This design was run with modified .lib files in place of the original ASAP7 PDK's. Gate delays, capacitances and power were changed (see the excerpt below), so these are not the results of the original ASAP7. The PDK's .lef, .gds and wire RC files are unchanged.

**config.mk**
```make
export PLATFORM = asap7
export DESIGN_NAME = ids_led_gate
export DESIGN_NICKNAME = d
export VERILOG_FILES = /design/src/rtl/ids_pkg.sv /design/src/rtl/ids_debounce.sv /design/src/rtl/ids_led_gate.sv
export SDC_FILE = /design/constraint.sdc
export NUM_CORES = 1
export LEC_CHECK = 0
export BUFFER_PORTS_ARGS = -buffer_cell BUFx2_ASAP7_75t_R
export CORE_MARGIN = 1.5
export CORE_UTILIZATION = 55
export CORNER = TC
export CTS_BUF_LIST = BUFx16f_ASAP7_75t_R
export CTS_CLUSTER_DIAMETER = 40
export DETAILED_ROUTE_END_ITERATION = 16
export PLACE_DENSITY_LB_ADDON = 0.1
export SYNTH_ARGS = -nofsm -noshare
export SYNTH_HDL_FRONTEND = slang
export SYNTH_HIERARCHICAL = 1
export SYNTH_MINIMUM_KEEP_SIZE = 0
export SYNTH_SLANG_ARGS = --single-unit
export TC_NLDM_LIB_FILES = /design/modified/asap7sc7p5t_AO_RVT_TT_nldm_211120.lib /design/modified/asap7sc7p5t_INVBUF_RVT_TT_nldm_220122.lib /design/modified/asap7sc7p5t_OA_RVT_TT_nldm_211120.lib /design/modified/asap7sc7p5t_SIMPLE_RVT_TT_nldm_211120.lib /design/modified/asap7sc7p5t_SEQ_RVT_TT_nldm_220123.lib
export TNS_END_PERCENT = 50
```
**constraint.sdc**
```tcl
# times in ps, capacitances in fF
create_clock -name clk -period 710 [get_ports clk]
set_input_delay 106.5 -clock clk [delete_from_list [all_inputs] [get_ports clk]]
set_output_delay 106.5 -clock clk [all_outputs]
set_load 2 [all_outputs]
```
**src/rtl/ids_pkg.sv**
```systemverilog
// Shared constants and width helpers for the multi-channel debounced LED gate.
package ids_pkg;

    localparam logic MODE_LEVEL  = 1'b0;
    localparam logic MODE_TOGGLE = 1'b1;

    // Bits needed to hold counts 0..n-1 (at least one bit).
    function automatic int unsigned cnt_w(input int unsigned n);
        return (n < 2) ? 1 : $clog2(n);
    endfunction

endpackage

```
**src/rtl/ids_debounce.sv**
```systemverilog
// Two-flop synchroniser followed by a stable-count debouncer for one switch bit.
module ids_debounce
    import ids_pkg::*;
#(
    parameter int unsigned DB_CYC = 16
) (
    input  logic clk,
    input  logic rst_n,
    input  logic in,
    output logic out
);

    localparam int unsigned KW = cnt_w(DB_CYC);

    logic          sync1_q, sync2_q;
    logic          s_q, s_d;
    logic [KW-1:0] k_q, k_d;

    always_ff @(posedge clk) begin
        if (!rst_n) begin
            sync1_q <= 1'b0;
            sync2_q <= 1'b0;
            s_q     <= 1'b0;
            k_q     <= '0;
        end else begin
            sync1_q <= in;
            sync2_q <= sync1_q;
            s_q     <= s_d;
            k_q     <= k_d;
        end
    end

    // Any cycle where the synced input matches the stable value restarts the count.
    always_comb begin
        s_d = s_q;
        k_d = '0;
        if (sync2_q != s_q) begin
            if (k_q == KW'(DB_CYC - 1)) begin
                s_d = sync2_q;
            end else begin
                k_d = k_q + KW'(1);
            end
        end
    end

    assign out = s_q;

endmodule

```
**src/rtl/ids_led_gate.sv**
```systemverilog
// Multi-channel debounced switch-to-LED gate with level/toggle modes and lit count.
// Optional blinking of toggle-mode LEDs is enabled by defining IDS_LED_GATE_BLINK_EN.
module ids_led_gate
    import ids_pkg::*;
#(
    parameter int unsigned CH        = 4,
    parameter int unsigned DB_CYC    = 16,
    parameter int unsigned BLINK_DIV = 24
) (
    input  logic                   clk,
    input  logic                   rst_n,
    input  logic [CH-1:0]          c,
    input  logic [CH-1:0]          d,
    input  logic                   mode,
    input  logic                   clr,
    output logic [CH-1:0]          led_,
    output logic [$clog2(CH+1)-1:0] active_cnt
);

    localparam int unsigned CW = $clog2(CH + 1);

    logic [CH-1:0] cs, ds, g;
    logic [CH-1:0] g_q;
    logic [CH-1:0] lat_q, lat_d;
    logic [CH-1:0] lit, led_d, led_q;
    logic [CW-1:0] cnt_d, cnt_q;

    for (genvar i = 0; i < CH; i++) begin : g_ch
        ids_debounce #(
            .DB_CYC (DB_CYC)
        ) u_db_c (
            .clk   (clk),
            .rst_n (rst_n),
            .in    (c[i]),
            .out   (cs[i])
        );

        ids_debounce #(
            .DB_CYC (DB_CYC)
        ) u_db_d (
            .clk   (clk),
            .rst_n (rst_n),
            .in    (d[i]),
            .out   (ds[i])
        );
    end

    assign g = ~cs & ds;

`ifdef IDS_LED_GATE_BLINK_EN
    logic [BLINK_DIV-1:0] presc_q;

    always_ff @(posedge clk) begin
        if (!rst_n) begin
            presc_q <= '0;
        end else begin
            presc_q <= presc_q + BLINK_DIV'(1);
        end
    end
`else
    // No prescaler in this build; BLINK_DIV is only referenced here.
    if (BLINK_DIV == 0) begin : g_no_blink
    end
`endif

    // Latches track gate edges in both modes; clear wins over a same-cycle edge.
    always_comb begin
        lat_d = lat_q ^ (g & ~g_q);
        if (clr) begin
            lat_d = '0;
        end
    end

    always_comb begin
        lit   = (mode == MODE_TOGGLE) ? lat_d : g;
        led_d = lit;
`ifdef IDS_LED_GATE_BLINK_EN
        if (mode == MODE_TOGGLE) begin
            led_d = lat_d & {CH{presc_q[BLINK_DIV-1]}};
        end
`endif
    end

    always_comb begin
        cnt_d = '0;
        for (int i = 0; i < CH; i++) begin
            cnt_d = cnt_d + CW'(lit[i]);
        end
    end

    always_ff @(posedge clk) begin
        if (!rst_n) begin
            g_q   <= '0;
            lat_q <= '0;
            led_q <= '0;
            cnt_q <= '0;
        end else begin
            g_q   <= g;
            lat_q <= lat_d;
            led_q <= led_d;
            cnt_q <= cnt_d;
        end
    end

    assign led_       = led_q;
    assign active_cnt = cnt_q;

endmodule

```
**asap7_excerpts/config.mk**
```make
# Some lines of asap7/config.mk
# The design's config.mk overrides what is set with ?=.
export DONT_USE_CELLS          = *x1p*_ASAP7* *xp*_ASAP7*
export DONT_USE_CELLS          += SDF* ICG*
export IO_PLACER_H             ?= M4
export IO_PLACER_V             ?= M5
export MIN_ROUTING_LAYER       ?= M2
export MIN_CLK_ROUTING_LAYER   ?= M4
export MAX_ROUTING_LAYER       ?= M7
```
**asap7_excerpts/tech.lef**
```lef
# Some lines of asap7/lef/asap7_tech_1x_201209.lef
LAYER M2
  TYPE ROUTING ;
  DIRECTION HORIZONTAL ;
  WIDTH 0.018 ;
  PITCH 0.045 0.036 ;
END M2
LAYER M3
  TYPE ROUTING ;
  DIRECTION VERTICAL ;
  PITCH 0.036 ;
  WIDTH 0.018 ;
END M3
LAYER M4
  TYPE ROUTING ;
  DIRECTION HORIZONTAL ;
  PITCH 0.048 ;
  WIDTH 0.024 ;
END M4
LAYER M5
  TYPE ROUTING ;
  DIRECTION VERTICAL ;
  PITCH 0.048 ;
  WIDTH 0.024 ;
END M5
LAYER M6
  TYPE ROUTING ;
  DIRECTION HORIZONTAL ;
  PITCH 0.064 ;
  WIDTH 0.032 ;
END M6
LAYER M7
  TYPE ROUTING ;
  DIRECTION VERTICAL ;
  PITCH 0.064 ;
  WIDTH 0.032 ;
  TYPE ROUTING ;
  DIRECTION VERTICAL ;
END M7
# Some lines of asap7/lef/asap7sc7p5t_28_R_1x_220121a.lef
SITE asap7sc7p5t
  CLASS CORE ;
  SIZE 0.054 BY 0.270 ;
END asap7sc7p5t
```
**asap7_excerpts/setRC.tcl**
```tcl
# Some lines of asap7/setRC.tcl
# Resistance in kohm and capacitance in fF, per um of wire. Final timing uses extracted values instead.
set_layer_rc -layer M2 -resistance 4.62311E-02 -capacitance 1.84542E-01
set_layer_rc -layer M3 -resistance 3.63251E-02 -capacitance 1.53955E-01
set_layer_rc -layer M4 -resistance 2.03083E-02 -capacitance 1.89434E-01
set_layer_rc -layer M5 -resistance 1.93005E-02 -capacitance 1.71593E-01
set_layer_rc -layer M6 -resistance 1.18619E-02 -capacitance 1.76146E-01
set_layer_rc -layer M7 -resistance 1.25311E-02 -capacitance 1.47030E-01
set_wire_rc -signal -resistance 3.23151E-02 -capacitance 1.73323E-01
set_wire_rc -clock -resistance 5.13971E-02 -capacitance 1.44549E-01
```
**asap7_excerpts/modified/cells.lib**
```liberty
/* Modified .lib (not the original ASAP7 values) */
/* An excerpt, not the whole library; the values are the modified ones that the flow read. Cells:
   for some kinds of gate, the type with the most total area after synthesis of run 1. Some cells of
   the worst setup path after layout of run 1 are included. Some of that path's arcs have their
   delay table, with only the index points near the path's slews and loads. The other tables are
   samples, cut to their first index points. All files have the units and conditions of the first.
   Other cells, attributes and tables are omitted. */
/* /design/modified/asap7sc7p5t_AO_RVT_TT_nldm_211120.lib (modified) */
library (asap7sc7p5t_AO_RVT_TT_nldm_211120) {
  delay_model : table_lookup;
  capacitive_load_unit (1,ff);
  leakage_power_unit : "1pW";
  time_unit : "1ps";
  voltage_unit : "1V";
  input_threshold_pct_fall : 50;
  input_threshold_pct_rise : 50;
  nom_voltage : 0.7;
  output_threshold_pct_fall : 50;
  output_threshold_pct_rise : 50;
  slew_lower_threshold_pct_fall : 10;
  slew_lower_threshold_pct_rise : 10;
  slew_upper_threshold_pct_fall : 90;
  slew_upper_threshold_pct_rise : 90;
  lu_table_template (delay_template_7x7_x1) {
    variable_1 : input_net_transition;
    variable_2 : total_output_net_capacitance;
  }
  cell (AO21x1_ASAP7_75t_R) {
    area : 0.08748;
    leakage_power () {
      value : 158.946;
    }
    pin (Y) {
      direction : output;
      function : "(A1 * A2) + (B)";
      timing () {
        related_pin : "A1";
        timing_sense : positive_unate;
        timing_type : combinational;
        cell_rise (delay_template_7x7_x1) {
          index_1 ("5, 10, 20");
          index_2 ("0.72, 1.44");
          values ( \
            "15.3139, 18.3197", \
            "16.3315, 19.3358", \
            "18.2006, 21.2081" \
          );
        }
      }
    }
    pin (A1) {
      direction : input;
      capacitance : 0.806236;
      rise_capacitance : 0.806236;
      fall_capacitance : 0.793845;
    }
    pin (A2) {
      direction : input;
      capacitance : 0.826529;
      rise_capacitance : 0.826529;
      fall_capacitance : 0.825934;
    }
    pin (B) {
      direction : input;
      capacitance : 0.827569;
      rise_capacitance : 0.818539;
      fall_capacitance : 0.827569;
    }
  }
}
/* /design/modified/asap7sc7p5t_INVBUF_RVT_TT_nldm_220122.lib (modified) */
library (asap7sc7p5t_INVBUF_RVT_TT_nldm_211120) {
  lu_table_template (delay_template_7x7_x1) {
    variable_1 : input_net_transition;
    variable_2 : total_output_net_capacitance;
  }
  cell (INVx1_ASAP7_75t_R) {
    area : 0.04374;
    leakage_power () {
      value : 42.9734;
    }
    pin (Y) {
      direction : output;
      function : "!A";
      timing () {
        related_pin : "A";
        timing_sense : negative_unate;
        timing_type : combinational;
        cell_fall (delay_template_7x7_x1) {
          index_1 ("20, 40");
          index_2 ("1.44, 2.88");
          values ( \
            "17.3866, 23.9222", \
            "23.1694, 31.9582" \
          );
        }
      }
    }
    pin (A) {
      direction : input;
      capacitance : 0.77491;
      rise_capacitance : 0.77491;
      fall_capacitance : 0.774559;
    }
  }
}
/* /design/modified/asap7sc7p5t_OA_RVT_TT_nldm_211120.lib (modified) */
library (asap7sc7p5t_OA_RVT_TT_nldm_211120) {
  lu_table_template (delay_template_7x7_x1) {
    variable_1 : input_net_transition;
    variable_2 : total_output_net_capacitance;
  }
  cell (OA211x2_ASAP7_75t_R) {
    area : 0.11664;
    leakage_power () {
      value : 217.071;
    }
    pin (Y) {
      direction : output;
      function : "(A1 * B * C) + (A2 * B * C)";
    }
    pin (A1) {
      direction : input;
      capacitance : 0.492973;
      rise_capacitance : 0.487954;
      fall_capacitance : 0.492973;
    }
    pin (A2) {
      direction : input;
      capacitance : 0.522077;
      rise_capacitance : 0.521818;
      fall_capacitance : 0.522077;
    }
    pin (B) {
      direction : input;
      capacitance : 0.39775;
      rise_capacitance : 0.39775;
      fall_capacitance : 0.391424;
    }
    pin (C) {
      direction : input;
      capacitance : 0.408499;
      rise_capacitance : 0.408499;
      fall_capacitance : 0.399815;
    }
  }
  cell (OA21x2_ASAP7_75t_R) {
    area : 0.10206;
    pin (Y) {
      direction : output;
      function : "(A1 * B) + (A2 * B)";
      timing () {
        related_pin : "A2";
        timing_sense : positive_unate;
        timing_type : combinational;
        cell_rise (delay_template_7x7_x1) {
          index_1 ("5, 10, 20, 40");
          index_2 ("2.88, 5.76, 11.52");
          values ( \
            "31.6513, 39.9867, 55.4044", \
            "33.5788, 41.9104, 57.3327", \
            "37.7135, 46.0369, 61.4852", \
            "44.8231, 53.2084, 68.6325" \
          );
        }
      }
    }
    pin (A1) {
      direction : input;
      capacitance : 0.560231;
      rise_capacitance : 0.552616;
      fall_capacitance : 0.560231;
    }
    pin (A2) {
      direction : input;
      capacitance : 0.59074;
      rise_capacitance : 0.589763;
      fall_capacitance : 0.59074;
    }
    pin (B) {
      direction : input;
      capacitance : 0.578381;
      rise_capacitance : 0.578381;
      fall_capacitance : 0.570762;
    }
  }
}
/* /design/modified/asap7sc7p5t_SIMPLE_RVT_TT_nldm_211120.lib (modified) */
library (asap7sc7p5t_SIMPLE_RVT_TT_nldm_211120) {
  lu_table_template (delay_template_7x7_x1) {
    variable_1 : input_net_transition;
    variable_2 : total_output_net_capacitance;
  }
  power_lut_template (power_template_7x7_x1) {
    variable_1 : input_transition_time;
    variable_2 : total_output_net_capacitance;
  }
  cell (AND3x1_ASAP7_75t_R) {
    area : 0.08748;
    leakage_power () {
      value : 72.5472;
    }
    pin (Y) {
      direction : output;
      function : "(A * B * C)";
      internal_power () {
        related_pin : "C";
        rise_power (power_template_7x7_x1) {
          index_1 ("5, 10");
          index_2 ("0.72, 1.44, 2.88");
          values ( \
            "0.112495, 0.117402, 0.122677", \
            "0.108796, 0.113478, 0.118784" \
          );
        }
      }
    }
    pin (A) {
      direction : input;
      capacitance : 0.636935;
      rise_capacitance : 0.63623;
      fall_capacitance : 0.636935;
    }
    pin (B) {
      direction : input;
      capacitance : 0.597256;
      rise_capacitance : 0.597256;
      fall_capacitance : 0.584389;
    }
    pin (C) {
      direction : input;
      capacitance : 0.596473;
      rise_capacitance : 0.596473;
      fall_capacitance : 0.582419;
    }
  }
  cell (AND3x2_ASAP7_75t_R) {
    area : 0.10206;
    pin (Y) {
      direction : output;
      function : "(A * B * C)";
      timing () {
        related_pin : "B";
        timing_sense : positive_unate;
        timing_type : combinational;
        cell_rise (delay_template_7x7_x1) {
          index_1 ("40, 80, 160");
          index_2 ("1.44, 2.88, 5.76");
          values ( \
            "47.9519, 53.6233, 63.0285", \
            "57.2593, 63.1549, 72.7762", \
            "70.437, 76.5673, 86.437" \
          );
        }
      }
    }
    pin (A) {
      direction : input;
      capacitance : 0.637695;
      rise_capacitance : 0.636299;
      fall_capacitance : 0.637695;
    }
    pin (B) {
      direction : input;
      capacitance : 0.594869;
      rise_capacitance : 0.594869;
      fall_capacitance : 0.582519;
    }
    pin (C) {
      direction : input;
      capacitance : 0.630843;
      rise_capacitance : 0.630843;
      fall_capacitance : 0.617615;
    }
  }
  cell (FAx1_ASAP7_75t_R) {
    area : 0.20412;
    leakage_power () {
      value : 169.751;
    }
    pin (CON) {
      direction : output;
      function : "(!A * !B) + (!A * !CI) + (!B * !CI)";
    }
    pin (SN) {
      direction : output;
      function : "(A * B * !CI) + (A * !B * CI) + (!A * B * CI) + (!A * !B * !CI)";
      timing () {
        related_pin : "A";
        timing_sense : non_unate;
        timing_type : combinational;
        cell_fall (delay_template_7x7_x1) {
          index_1 ("20, 40, 80");
          index_2 ("2.88, 5.76, 11.52");
          values ( \
            "102.804, 169.576, 303.08", \
            "109.425, 176.249, 309.413", \
            "122.002, 189.229, 322.779" \
          );
        }
      }
    }
    pin (A) {
      direction : input;
      capacitance : 2.13754;
      rise_capacitance : 2.13325;
      fall_capacitance : 2.13754;
    }
    pin (B) {
      direction : input;
      capacitance : 2.33615;
      rise_capacitance : 2.33516;
      fall_capacitance : 2.33615;
    }
    pin (CI) {
      direction : input;
      capacitance : 1.74852;
      rise_capacitance : 1.74599;
      fall_capacitance : 1.74852;
    }
  }
  cell (NAND2x1_ASAP7_75t_R) {
    area : 0.08748;
    leakage_power () {
      value : 81.1996;
    }
    pin (Y) {
      direction : output;
      function : "(!A) + (!B)";
      timing () {
        related_pin : "A";
        timing_sense : negative_unate;
        timing_type : combinational;
        cell_rise (delay_template_7x7_x1) {
          index_1 ("80, 160, 320");
          index_2 ("1.44, 2.88");
          values ( \
            "50.8773, 64.1701", \
            "70.3031, 88.4306", \
            "98.723, 123.494" \
          );
        }
      }
    }
    pin (A) {
      direction : input;
      capacitance : 1.42586;
      rise_capacitance : 1.42586;
      fall_capacitance : 1.37372;
    }
    pin (B) {
      direction : input;
      capacitance : 1.42608;
      rise_capacitance : 1.42393;
      fall_capacitance : 1.42608;
    }
  }
  cell (NOR2x1_ASAP7_75t_R) {
    area : 0.08748;
    leakage_power () {
      value : 86.1659;
    }
    pin (Y) {
      direction : output;
      function : "(!A * !B)";
      timing () {
        related_pin : "A";
        timing_sense : negative_unate;
        timing_type : combinational;
        cell_rise (delay_template_7x7_x1) {
          index_1 ("5, 10");
          index_2 ("0.72, 1.44");
          values ( \
            "9.78094, 12.7377", \
            "11.3655, 14.3456" \
          );
        }
      }
    }
    pin (A) {
      direction : input;
      capacitance : 0.961306;
      rise_capacitance : 0.925193;
      fall_capacitance : 0.961306;
    }
    pin (B) {
      direction : input;
      capacitance : 0.976493;
      rise_capacitance : 0.976493;
      fall_capacitance : 0.974122;
    }
  }
  cell (OR4x1_ASAP7_75t_R) {
    area : 0.10206;
    leakage_power () {
      value : 108.369;
    }
    pin (Y) {
      direction : output;
      function : "(A) + (B) + (C) + (D)";
      timing () {
        related_pin : "A";
        timing_sense : positive_unate;
        timing_type : combinational;
        cell_rise (delay_template_7x7_x1) {
          index_1 ("5, 10");
          index_2 ("0.72, 1.44, 2.88");
          values ( \
            "16.4657, 20.2059, 27.3099", \
            "18.5335, 22.256, 29.3666" \
          );
        }
      }
    }
    pin (A) {
      direction : input;
      capacitance : 0.769066;
      rise_capacitance : 0.769066;
      fall_capacitance : 0.764322;
    }
    pin (B) {
      direction : input;
      capacitance : 0.711893;
      rise_capacitance : 0.697985;
      fall_capacitance : 0.711893;
    }
    pin (C) {
      direction : input;
      capacitance : 0.706632;
      rise_capacitance : 0.692767;
      fall_capacitance : 0.706632;
    }
    pin (D) {
      direction : input;
      capacitance : 0.731729;
      rise_capacitance : 0.715682;
      fall_capacitance : 0.731729;
    }
  }
  cell (XOR2x2_ASAP7_75t_R) {
    area : 0.16038;
    leakage_power () {
      value : 263.225;
    }
    pin (Y) {
      direction : output;
      function : "(A * !B) + (!A * B)";
      timing () {
        related_pin : "A";
        timing_sense : positive_unate;
        timing_type : combinational;
        when : "!B";
        cell_rise (delay_template_7x7_x1) {
          index_1 ("5, 10");
          index_2 ("1.44, 2.88, 5.76");
          values ( \
            "24.8611, 29.0774, 36.3035", \
            "26.163, 30.3765, 37.6025" \
          );
        }
      }
      internal_power () {
        related_pin : "B";
        when : "!A";
        rise_power (power_template_7x7_x1) {
          index_1 ("5, 10, 20");
          index_2 ("1.44, 2.88, 5.76");
          values ( \
            "0.148544, 0.15319, 0.159128", \
            "0.146442, 0.151344, 0.157365", \
            "0.144351, 0.148716, 0.152213" \
          );
        }
      }
    }
    pin (A) {
      direction : input;
      capacitance : 1.05896;
      rise_capacitance : 0.965019;
      fall_capacitance : 1.05896;
    }
    pin (B) {
      direction : input;
      capacitance : 1.11784;
      rise_capacitance : 1.11784;
      fall_capacitance : 1.10899;
    }
  }
}
/* /design/modified/asap7sc7p5t_SEQ_RVT_TT_nldm_220123.lib (modified) */
library (asap7sc7p5t_SEQ_RVT_TT_nldm_220123) {
  lu_table_template (delay_template_7x7) {
    variable_1 : input_net_transition;
    variable_2 : total_output_net_capacitance;
  }
  power_lut_template (passive_power_template_7x1) {
    variable_1 : input_transition_time;
  }
  cell (DFFHQNx1_ASAP7_75t_R) {
    area : 0.2916;
    leakage_power () {
      value : 199.871;
    }
    pin (QN) {
      direction : output;
      function : "IQN";
      timing () {
        related_pin : "CLK";
        timing_sense : non_unate;
        timing_type : rising_edge;
        cell_rise (delay_template_7x7) {
          index_1 ("5, 10");
          index_2 ("1.44, 2.88, 5.76");
          values ( \
            "40.3716, 46.562, 56.9419", \
            "41.722, 47.9137, 58.2922" \
          );
        }
      }
    }
    pin (CLK) {
      direction : input;
      capacitance : 0.493725;
      rise_capacitance : 0.493446;
      fall_capacitance : 0.493725;
      internal_power () {
        when : "(!D * !QN)";
        fall_power (passive_power_template_7x1) {
          index_1 ("5, 10, 20");
          values ( \
            "0.476285, 0.473436, 0.46854" \
          );
        }
      }
    }
    pin (D) {
      direction : input;
      capacitance : 0.581175;
      rise_capacitance : 0.581175;
      fall_capacitance : 0.577934;
    }
    ff (IQN,IQNN) {
      clocked_on : "CLK";
      next_state : "!D";
    }
  }
}
```
# results with the modified .lib
; Use of the excerpt's cells after synthesis of run 1
[synth_cell_usage]
columns = lib_cell, n, total_area_um2
row1 = DFFHQNx1, 71, 20.704
row2 = AND3x1, 40, 3.499
row3 = XOR2x2, 16, 2.566
row4 = INVx1, 44, 1.925
row5 = NAND2x1, 18, 1.575
row6 = OA211x2, 10, 1.166
row7 = OR4x1, 9, 0.919
row8 = OA21x2, 4, 0.408
row9 = AO21x1, 3, 0.262
row10 = NOR2x1, 3, 0.262
row11 = AND3x2, 2, 0.204
row12 = FAx1, 1, 0.204
row13 = types not in the excerpt (15), 67, 6.809
row14 = total, 288, 40.503

; Cell delays on the worst setup path of the routed design of run 1
; Loads are pin plus wire capacitance. Wire resistance can move a delay away from a plain table lookup.
[layout_path_start]
path_type = register to register
launch_clock_arrival_ps = 47.0
[layout_arcs]
columns = lib_cell, pins, edges, wire_delay_in_ps, in_slew_ps, fanout, output_load_fF, arc_delay_ps, out_arrival_ps
row1 = DFFHQNx1, CLK to QN, rise to rise, 0.0, 9.3, 3, 3.36, 49.4, 96.4
row2 = INVx1, A to Y, rise to fall, 0.2, 32.6, 3, 2.54, 27.0, 123.5
row3 = INVx1, A to Y, fall to rise, 0.1, 32.1, 2, 1.38, 23.6, 147.2
row4 = AND3x1, C to Y, rise to rise, 0.1, 26.8, 2, 1.79, 43.3, 190.6
row5 = OA21x2, A1 to Y, rise to rise, 0.1, 30.1, 1, 0.67, 35.0, 225.6
row6 = OA21x2, A2 to Y, rise to rise, 0.1, 12.1, 2, 3.42, 35.8, 261.5
row7 = FAx1, A to SN, rise to fall, 0.4, 27.5, 4, 3.50, 118.9, 380.9
row8 = NAND2x1, A to Y, fall to rise, 0.2, 130.4, 2, 1.54, 64.3, 445.4
row9 = AND3x2, B to Y, rise to rise, 0.1, 65.9, 1, 0.64, 50.8, 496.2
[layout_capture]
arrival_ps = 496.2
required_ps = 743.2
path_slack_ps = 247.0

# results with the modified .lib
==> results of run 1 <==
## per-stage QoR
stage               util, %  worst slack, ps  hold WS (ps)  std cells  cell area, um^2
global route           65.6              229          63.6        384             46.9
floorplan                 -              280          62.5        288             40.5
finish                 65.6              247          62.1        384             46.9
CTS                    65.6              248          63.4        384             46.9
detailed placement     61.1              238          63.1        368             43.6
global placement       61.1              244          62.6        368             43.6
## worst max path at each step
stage,from,end,slack [ps]
6_report,g_ch[0].u_db_c/out,active_cnt[0],247
4_1_cts,g_ch[0].u_db_c/out,active_cnt[0],248
3_5_place_dp,mode,active_cnt[0],238
3_3_place_gp,mode,active_cnt[0],244
2_1_floorplan,g_ch[0].u_db_c/out,active_cnt[0],280
5_1_grt,g_ch[0].u_db_c/out,active_cnt[0],229
## sequential cells by signal (all words and copies together) (netlist names)
signal               cells
active_cnt               3
g_ch.u_db_c/k_q         16
g_ch.u_db_c/out          4
g_ch.u_db_c/sync1_q      4
g_ch.u_db_c/sync2_q      4
g_ch.u_db_d/k_q         16
g_ch.u_db_d/out          4
g_ch.u_db_d/sync1_q      4
g_ch.u_db_d/sync2_q      4
g_q                      4
lat_q                    4
led_                     4
## power groups by stage
stage	registers (mW)	logic (mW)	clock network, mW
floorplan	0.104	0.00486	0
global placement	0.104	0.00794	0
detailed placement	0.104	0.00802	0
CTS	0.102	0.00804	0.160
global route	0.102	0.00841	0.164
finish	0.102	0.00794	0.159
## synth_stat cells
cell      count
AND3x2        2
FAx1          1
INVx3         1
OR3x1         9
AND2x4        1
OA31x2        1
INVx1        44
NAND2x1      18
AO21x1        3
AOI21x1       2
INVx4         1
XOR2x2       16
NAND3x1       2
AND2x2       33
XNOR2x2       2
OAI21x1       8
INVx2         1
OA211x2      10
AO31x2        1
OA21x2        4
AND4x2        1
OR4x1         9
AND3x1       40
OR2x2         1
DFFHQNx1     71
NOR2x1        3
AND4x1        3
## final cells by class
cell class / count / area, um^2
clock inverters: 7 / 0.365
repair buffers: 18 / 1.31
well taps: 62 / 1.81
fillers: 377 / 24.5
flip-flops and latches: 71 / 20.7
multi-input cells: 170 / 17.7
inverters: 47 / 2.14
clock buffers: 9 / 2.89
## kinds of logic after synthesis
logic type | share of synthesized area, %
AND/OR/NAND/NOR | 27.4
flip-flops | 51.1
buffers and inverters | 5.29
AO/OA/AOI/OAI | 8.53
XOR/XNOR | 7.13
adder cells (fa/ha/maj) | 0.504
## critical path, cell delays in order, from the launching register on
cell and delay (ps):
DFFHQNx1 49, INVx1 27, INVx1 24, AND3x1 43, OA21x2 35, OA21x2 36, FAx1 119, NAND2x1 64
AND3x2 51
## layer usage
layer  vias to the layer above  part of all wire [%]  wire length, um
M6                           0                     0                0
M3                          59                    44              217
M2                        1222                    46              225
M1                         996                     -                -
M5                           0                   3.3               16
M4                          15                   5.7               28
M7                           -                     0                0
==> run summary, run 1 <==
Status - finished, final reports clean
DP HPWL - 341 um
Row cnt - 31
Root Buffer - BUFx16f
Layout area overhead - 15.7%
Routed Antenna Nets - 0
Layout Skew - 4.88 ps
DRC violations left - 0
Final Max Slew Viols - 0
Slew HR - 40.5%
Setup TNS Final - 0 ps
Via density - 5.97
Min-delay src - g_ch[2].u_db_c/sync1_q
Avg Inst Size Synth - 0.141 um^2
CP Data Arrival Time - 496 ps
Sw Share - 23.1%
Number of I/O pins - 19
Width of the die - 11.6 um
Sw power - 0.0621 mW
Hold_buf cts - 0
Net count after synthesis - 301
Most common cell after layout, fill and taps aside - DFFHQNx1
CTS H-tree lvls - 3
Busiest grt layer - M2
Reg-to-reg critical path startpoint - g_ch[0].u_db_c/out
Final hold violation count - 0
ANT cells - 0
Vias in the first global route - 2155
Pwr/cell area - 5730 mW/mm^2
Setup violations, final - 0
Iteration-0 DRC Markers - 62
Critical path class - reg -> reg
Pre-Repair DR Iteration Count - 2
Critical path capture point type - flop
Min-Delay Path Class - reg -> reg
Req. time, crit path - 743 ps
Startpoint Class - flop
Later-pin clock latency in the skew report - 49 ps
Reg clk slew, reported paths - 10 ps
Worst-margin pin slew - 190 ps
Routed len/inst - 1.27 um
RSZ-0062 raised after global routing - no
R2R Setup Slk - 247 ps
Total gr overflow - 0
First-pass GRT wire length - 869 um
Post-CTS Repair Setup Buffers - 0
Die footprint - 134 um^2
Seq cells post-synth - 71
Main area contributors after synthesis - DFFHQNx1, AND3x1, AND2x2
Ys Warns - 40
I/O Buffers - 18
P_int - 0.207 mW
Post-cts resize count - 0
Distinct cells, synth - 27
Placer Congestion - 0.491
Commonest non-fill, non-tap cells in the layout - DFFHQNx1, INVx1, AND3x1, AND2x2
Nets - 330
Synth Instances - 288
End of the worst register-to-register path - active_cnt[0]
M2 Use GR - 11.0%
Combinational power share - 3.0%
Final wirelength - 488 um
Clock group share of total power - 59.0%
R2r worst-path depth - 8
Crit path max fanout - 4
Period utilization - 65.2%
GRT M3 Usage - 8.53%
Gr usage total - 4.83%
CTS tree - done
Worst Hold Depth - 2
VDD IR max - 2620 uV
Layout cell share with drive strength beyond 1 - 32.6%
Total power - 0.269 mW
Sequential fraction of the synthesis area - 51.1%
Die Ht - 11.6 um
Sinks on the clock net - 71
Vias - 2292
FMAX - 2.16 GHz
Cell Area, Synth - 40.5 um^2
M4 Usage GRT - 2.19%
Core ar. - 71.4 um^2
Max Cap Violations - 0
Share of the synthesized area in the top cell type - 51.1%
Max clock buf depth - 2
Sequential power share - 38.0%
Min cycle time layout - 463 ps
Largest net degree at the start of global routing - 59
Initial core utilization - 56.7%
Hold Path End - g_ch[2].u_db_c/sync2_q
Leakage Power - 41.7 nW
CTS Buf Count - 9
Post-synth top area cell - DFFHQNx1
Note: power is estimated with default switching activity, not from simulation.
==> run 2: changes to the inputs <==
==> constraint.sdc (replaced) <==
# times in ps, capacitances in fF
create_clock -name clk -period 430 [get_ports clk]
set_input_delay 64.5 -clock clk [delete_from_list [all_inputs] [get_ports clk]]
set_output_delay 64.5 -clock clk [all_outputs]
set_load 2 [all_outputs]
# results with the modified .lib
==> run summary, run 2 (same netlist as run 1, synthesis figures left out) <==
Status - finished, final reports clean
Placer Congestion - 0.498 (+1.5%)
Req. time, crit path - 464 ps (-279 ps)
Cell Chain, Critical Path - INVx1 > INVx1 > AND3x1 > OA21x2 > OA21x2 > FAx1 > BUFx3 > BUFx3 > AND4x2 > AO21x1
Crit-path slowest cell - FAx1
Worst-margin pin slew - 183 ps (-7.53 ps)
Setup violations, final - 0 (unchanged)
FMAX - 2.49 GHz (+15%)
Slew HR - 42.9% (+2.4 points)
Post-cts resize count - 0 (unchanged)
Largest regs - g_ch.u_db_c/k_q: 16 flops, g_ch.u_db_d/k_q: 16 flops
CTS tree - done
Area of the multi-input gates - 17.7 um^2 (unchanged)
Commonest non-fill, non-tap cells in the layout - DFFHQNx1, INVx1, AND3x1, AND2x2
Reg clk slew, reported paths - 10 ps (about the same)
Fillers - 362 (-4.0%)
Vias - 2215 (-3.4%)
Layout cell share with drive strength beyond 1 - 32.6% (unchanged)
Layout Skew - 5.88 ps (+0.998 ps)
Number of I/O pins - 19 (unchanged)
RSZ-0062 raised after global routing - no
DP HPWL - 341 um (unchanged)
Width of the die - 11.6 um (unchanged)
R2R Setup Slk - 28 ps (-219 ps)
Leakage Power - 42.0 nW (+0.72%)
Die Ht - 11.6 um (unchanged)
Period utilization - 93.6% (+28 points)
Min cycle time layout - 402 ps (-60.6 ps)
Gr usage total - 4.83% (-0.0066 points)
Final wirelength - 479 um (-1.8%)
Layout area overhead - 15.8% (about the same)
VDD IR max - 3720 uV (+42%)
Crit path largest cell delay - 67 ps (-52 ps)
Row cnt - 31 (unchanged)
Core ar. - 71.4 um^2 (unchanged)
Pre-Repair DR Iteration Count - 2 (unchanged)
Register area - 20.7 um^2 (unchanged)
Iteration-0 DRC Markers - 43 (-31%)
Total power - 0.437 mW (+63%)
Routed len/inst - 1.25 um (-1.8%)
Sinks on the clock net - 71 (unchanged)
CTS Buf Count - 9 (unchanged)
Critical path class - reg -> reg
CP Data Arrival Time - 436 ps (-60 ps)
ANT cells - 0 (unchanged)
Startpoint Class - flop
Final std cells w/o fill - 384 (unchanged)
DP Area - 43.6 um^2 (unchanged)
Most common cell after layout, fill and taps aside - DFFHQNx1
Max Cap Violations - 0 (unchanged)
Initial core utilization - 56.7% (unchanged)
Nets - 332 (+0.61%)
Critical path capture point type - flop
Root Buffer - BUFx16f
Hold_buf cts - 0 (unchanged)
Crit path max fanout - 3 (-1)
M4 Wirelength - 34 um (+21%)
Routed Antenna Nets - 0 (unchanged)
Final hold violation count - 0 (unchanged)
Pwr/cell area - 9320 mW/mm^2 (+63%)
Later-pin clock latency in the skew report - 49 ps (about the same)
Min-Delay Path Class - in -> reg
M3 wire length - 213 um (-1.8%)
Finished Cell Area - 46.9 um^2 (about the same)
Die footprint - 134 um^2 (unchanged)
Max clock buf depth - 2 (unchanged)
First-pass GRT wire length - 851 um (-2.1%)
I/O Buffers - 18 (unchanged)
Setup TNS Final - 0 ps (unchanged)
Total gr overflow - 0 (unchanged)
Vias in the first global route - 2166 (+0.51%)
Largest net degree at the start of global routing - 59 (unchanged)
Via density - 5.77 (-3.4%)
Placed cells - 368 (unchanged)
Final Max Slew Viols - 0 (unchanged)
CTS H-tree lvls - 3 (unchanged)
Routed M2 length - 210 um (-6.7%)
DRC violations left - 0 (unchanged)
-- run 2: changes by cell type in the layout (fill, tap and decap cells not counted) --
cell | previous run | this run
BUFx3 | 0 | 2
INVx3 | 2 | 1
INVx2 | 3 | 2
-- run 2: cell type report --
type / count / area share [%]
flip-flops and latches: 71 / 44.1
inverters: 47 / 4.57
clock buffers: 9 / 6.15
well taps: 62 / 3.85
repair buffers: 20 / 3.17
multi-input cells: 170 / 37.6
clock inverters: 5 / 0.497
-- run 2: critical path, delay by kind of cell (launching register included) --
family | cells | cell delay (ps)
AND/OR/NAND/NOR | 2 | 89
buffers and inverters | 4 | 96
AO/OA/AOI/OAI | 3 | 87
flip-flops | 1 | 50
adder cells (fa/ha/maj) | 1 | 67
-- run 2: repair_timing --
action	in CTS	in global routing
setup buffers	2	0
endpoints found under the hold margin	0	0
setup endpoints to repair	2	0
-- run 2: worst paths after layout --
| kind | startpoint | endpoint | cells after the start |
|---|---|---|---|
| max | g_ch[0].u_db_c/out | active_cnt[1] | 10 |
| min | c[0] | g_ch[0].u_db_c/sync1_q | 2 |
| max reg2reg | g_ch[0].u_db_c/out | active_cnt[1] | 10 |
| min reg2reg | g_ch[0].u_db_d/sync1_q | g_ch[0].u_db_d/sync2_q | 2 |
-- run 2: per-stage QoR --
stage | setup WS, ps | util, % | hold slack, ps
2_1_floorplan | 2.08 | - | 62.5
3_3_place_gp | -18.1 | 61.1 | 62.6
3_5_place_dp | -30.3 | 61.1 | 63.2
4_1_cts | 28.9 | 65.7 | 42.3
6_report | 27.6 | 65.7 | 43.0
5_1_grt | 12.7 | 65.7 | 40.4
-- run 2: power by group --
| group | switching [mW] | leakage, nW | internal, mW |
|---|---|---|---|
| combinational | 0.00636 | 23.5 | 0.00667 |
| sequential | 0.00226 | 13.6 | 0.167 |
| clock | 0.0889 | 4.83 | 0.166 |
| total | 0.0975 | 42.0 | 0.340 |
-- run 2: metal layers --
metal / up-vias / part of all wire, % / track usage [%]
M6: 0 / 0 / 0
M3: 60 / 44 / 8.64
M4: 16 / 7.1 / 2.54
M1: 999 / - / -
M2: 1140 / 44 / 10.3
M7: - / 0 / 0
M5: 0 / 4.2 / 2.47
==> run 3: changes to the inputs <==
--- a/config.mk
+++ b/config.mk
@@ -12,11 +12,9 @@
 export CTS_BUF_LIST = BUFx16f_ASAP7_75t_R
 export CTS_CLUSTER_DIAMETER = 40
 export DETAILED_ROUTE_END_ITERATION = 16
-export PLACE_DENSITY_LB_ADDON = 0.1
+export PLACE_DENSITY = 0.74
 export SYNTH_ARGS = -nofsm -noshare
 export SYNTH_HDL_FRONTEND = slang
-export SYNTH_HIERARCHICAL = 1
-export SYNTH_MINIMUM_KEEP_SIZE = 0
 export SYNTH_SLANG_ARGS = --single-unit
 export TC_NLDM_LIB_FILES = /design/modified/asap7sc7p5t_AO_RVT_TT_nldm_211120.lib /design/modified/asap7sc7p5t_INVBUF_RVT_TT_nldm_220122.lib /design/modified/asap7sc7p5t_OA_RVT_TT_nldm_211120.lib /design/modified/asap7sc7p5t_SIMPLE_RVT_TT_nldm_211120.lib /design/modified/asap7sc7p5t_SEQ_RVT_TT_nldm_220123.lib
 export TNS_END_PERCENT = 50
# results with the modified .lib
==> run summary, run 3 <==
Net count after synthesis - 289 (-4.0%)
Via density - 5.81 (+0.74%)
CP startpoint - g_ch[3].u_db_c.out
Compound-cell area share of the yosys netlist - 8.28% (-0.25 points)
Sequential fraction of the synthesis area - 51.6% (+0.48 points)
Nets - 317 (-4.5%)
Number of I/O pins - 19 (unchanged)
Synth Instances - 276 (-4.2%)
Slew HR - 49.4% (+6.6 points)
Die footprint - 133 um^2 (-0.69%)
Post-synthesis xor/xnor area fraction - 8.39% (+1.3 points)
Vias in the first global route - 2165 (-0.046%)
Max clock buf depth - 2 (unchanged)
Layout area overhead - 15.8% (about the same)
Reg clk slew, reported paths - 10 ps (about the same)
Cell Area, Synth - 40.1 um^2 (-0.94%)
Reg-to-reg critical path startpoint - g_ch[3].u_db_c.out
Min-delay src - g_ch[0].u_db_c.sync1_q
Total power - 0.442 mW (+1.2%)
FMAX - 2.59 GHz (+4.1%)
Post-CTS Repair Setup Buffers - 1 (-1)
Total gr overflow - 0 (unchanged)
Worst-margin pin slew - 162 ps (-21.0 ps)
Seq cells post-synth - 71 (unchanged)
Min-Delay Path Class - reg -> reg
Distinct cells, synth - 26 (-3.7%)
Most common cell after layout, fill and taps aside - DFFHQNx1
Fillers - 363 (+0.28%)
Core ar. - 71.0 um^2 (-0.63%)
Req. time, crit path - 464 ps (about the same)
Largest family of logic cells by synthesized area - simple AND/OR/NAND/NOR gates
I/O Buffers - 18 (unchanged)
Iteration-0 DRC Markers - 52 (+21%)
Layout cell share with drive strength beyond 1 - 36.0% (+3.4 points)
Placed cells - 354 (-3.8%)
DP HPWL - 363 um (+6.6%)
Most common cell in the netlist - DFFHQNx1
Pwr/cell area - 9520 mW/mm^2 (+2.2%)
DRC violations left - 0 (unchanged)
Area of the multi-input gates - 17.7 um^2 (+0.33%)
Hold_buf cts - 0 (unchanged)
Ys flop type - DFFHQNx1
Placer Congestion - 0.499 (about the same)
R2R Setup Slk - 43 ps (+16 ps)
Avg Inst Size Synth - 0.145 um^2 (+3.4%)
Post-synth top area cell - DFFHQNx1
Final Max Slew Viols - 0 (unchanged)
Critical path class - reg -> reg
Root Buffer - BUFx16f
Setup TNS Final - 0 ps (unchanged)
Critical path capture point type - flop
Row cnt - 31 (unchanged)
Adder-Cell Fraction of Synth Area - 0.509% (+0.0048 points)
RSZ-0062 raised after global routing - no
CP Data Arrival Time - 421 ps (-16 ps)
Largest regs - g_ch.u_db_c.k_q: 16 flops, g_ch.u_db_d.k_q: 16 flops
Routed len/inst - 1.36 um (+9.0%)
VDD IR max - 4730 uV (+27%)
CTS H-tree lvls - 3 (unchanged)
Pre-Repair DR Iteration Count - 2 (unchanged)
Post-route core utilization - 65.5% (-0.20 points)
Routed Antenna Nets - 0 (unchanged)
Later-pin clock latency in the skew report - 48 ps (about the same)
Layout Skew - 3.73 ps (-2.15 ps)
Post-synth top cells - DFFHQNx1, AND3x1, INVx1
Commonest non-fill, non-tap cells in the layout - DFFHQNx1, AND3x1, INVx1, AND2x2, NAND2x1
Status - finished, final reports clean
Max Cap Violations - 0 (unchanged)
Die Ht - 11.5 um (-0.35%)
Min cycle time layout - 387 ps (-15.8 ps)
Fraction of registers with async set or reset after synthesis - 0% (unchanged)
Sinks on the clock net - 71 (unchanged)
Startpoint Class - flop
Initial core utilization - 56.5% (-0.17 points)
Period utilization - 89.9% (-3.7 points)
Vias - 2150 (-2.9%)
Setup violations, final - 0 (unchanged)
Main area contributors after synthesis - DFFHQNx1, AND3x1, XOR2x2
Gr usage total - 5.10% (+0.27 points)
Final wirelength - 503 um (+5.0%)
ANT cells - 0 (unchanged)
Share of the synthesized area in the top cell type - 51.6% (+0.48 points)
Register area - 20.7 um^2 (unchanged)
First-pass GRT wire length - 891 um (+4.7%)
Final hold violation count - 0 (unchanged)
Width of the die - 11.5 um (-0.35%)
Crit path max fanout - 5 (+2)
Final std cells w/o fill - 370 (-3.6%)
Final hold slack - 37.3 ps (-5.71 ps)
Post-cts resize count - 0 (unchanged)
CTS tree - done
Largest net degree at the start of global routing - 51 (-14%)
Simple-Gate Fraction of Synth Area - 26.9% (-0.50 points)
Ys Warns - 1 (-98%)
CTS Buf Count - 9 (unchanged)
Leakage Power - 42.2 nW (+0.59%)
run 3: changes by cell type in the layout (fill, tap and decap cells not counted), sizes merged, moves of 2 or more:
cell,previous run,this run
AND2,34,26
AND3,42,44
AND4,4,2
BUF,29,32
INV,52,34
NAND3,2,0
NOR2,3,10
OA21,4,1
OR2,1,9
OR3,9,12
OR4,9,0
XNOR2,2,5
run 3: cell type report:
| type | instances | share of cell area, % |
|---|---|---|
| Clock inverter | 6 | 0.721 |
| Tap cell | 62 | 3.89 |
| Multi-Input combinational cell | 171 | 38.1 |
| Clock buffer | 9 | 6.21 |
| Timing Repair Buffer | 23 | 3.76 |
| Sequential cell | 71 | 44.5 |
| Inverter | 28 | 2.76 |
run 3: worst max-delay path, cell delays in order, from the launching register on:
cell and delay (ps):
DFFHQNx1 54, AND3x1 46, OR3x1 43, AO21x1 26
AND2x2 34, FAx1 74, BUFx3 30, NAND2x1 21
AND3x2 43
run 3: worst paths after layout:
path         cells past startpoint                endpoint
min                              1  g_ch[0].u_db_c.sync2_q
max reg2reg                      8           active_cnt[0]
min reg2reg                      1  g_ch[0].u_db_c.sync2_q
max                              8           active_cnt[0]
run 3: report_power, final:
group | switching, mW | leakage (nW) | total (mW) | internal, mW
registers | 0.00215 | 13.6 | 0.169 | 0.166
clock network | 0.0934 | 4.93 | 0.261 | 0.168
logic | 0.00646 | 23.7 | 0.0129 | 0.00638
total | 0.102 | 42.2 | 0.442 | 0.340
run 3: cells by family (layout without fill, tap and decap cells):
kind of cell	count (synthesis)	count (layout)
and+or+nand+nor	122	122
xor gates and xnor gates	21	21
buffers and inverters	34	66
DFF	71	71
adders and majority gates	1	1
AOI/OAI and AO/OA	27	27
run 3: through the flow:
step | area (um^2) | worst slack [ps]
floorplan | 40.1 | 0.932
global placement | 43.2 | -16.6
detailed placement | 43.2 | -27.9
CTS | 46.5 | 46.5
global route | 46.5 | 30.1
finish | 46.5 | 43.4
run 3: layer usage:
metal	vias to the layer above	GRT usage [%]	wire length (um)
M7	-	0	0
M6	0	0	0
M5	0	2.61	18
M4	19	2.26	28
M3	50	9.96	245
M2	1131	10.2	210
M1	950	-	-
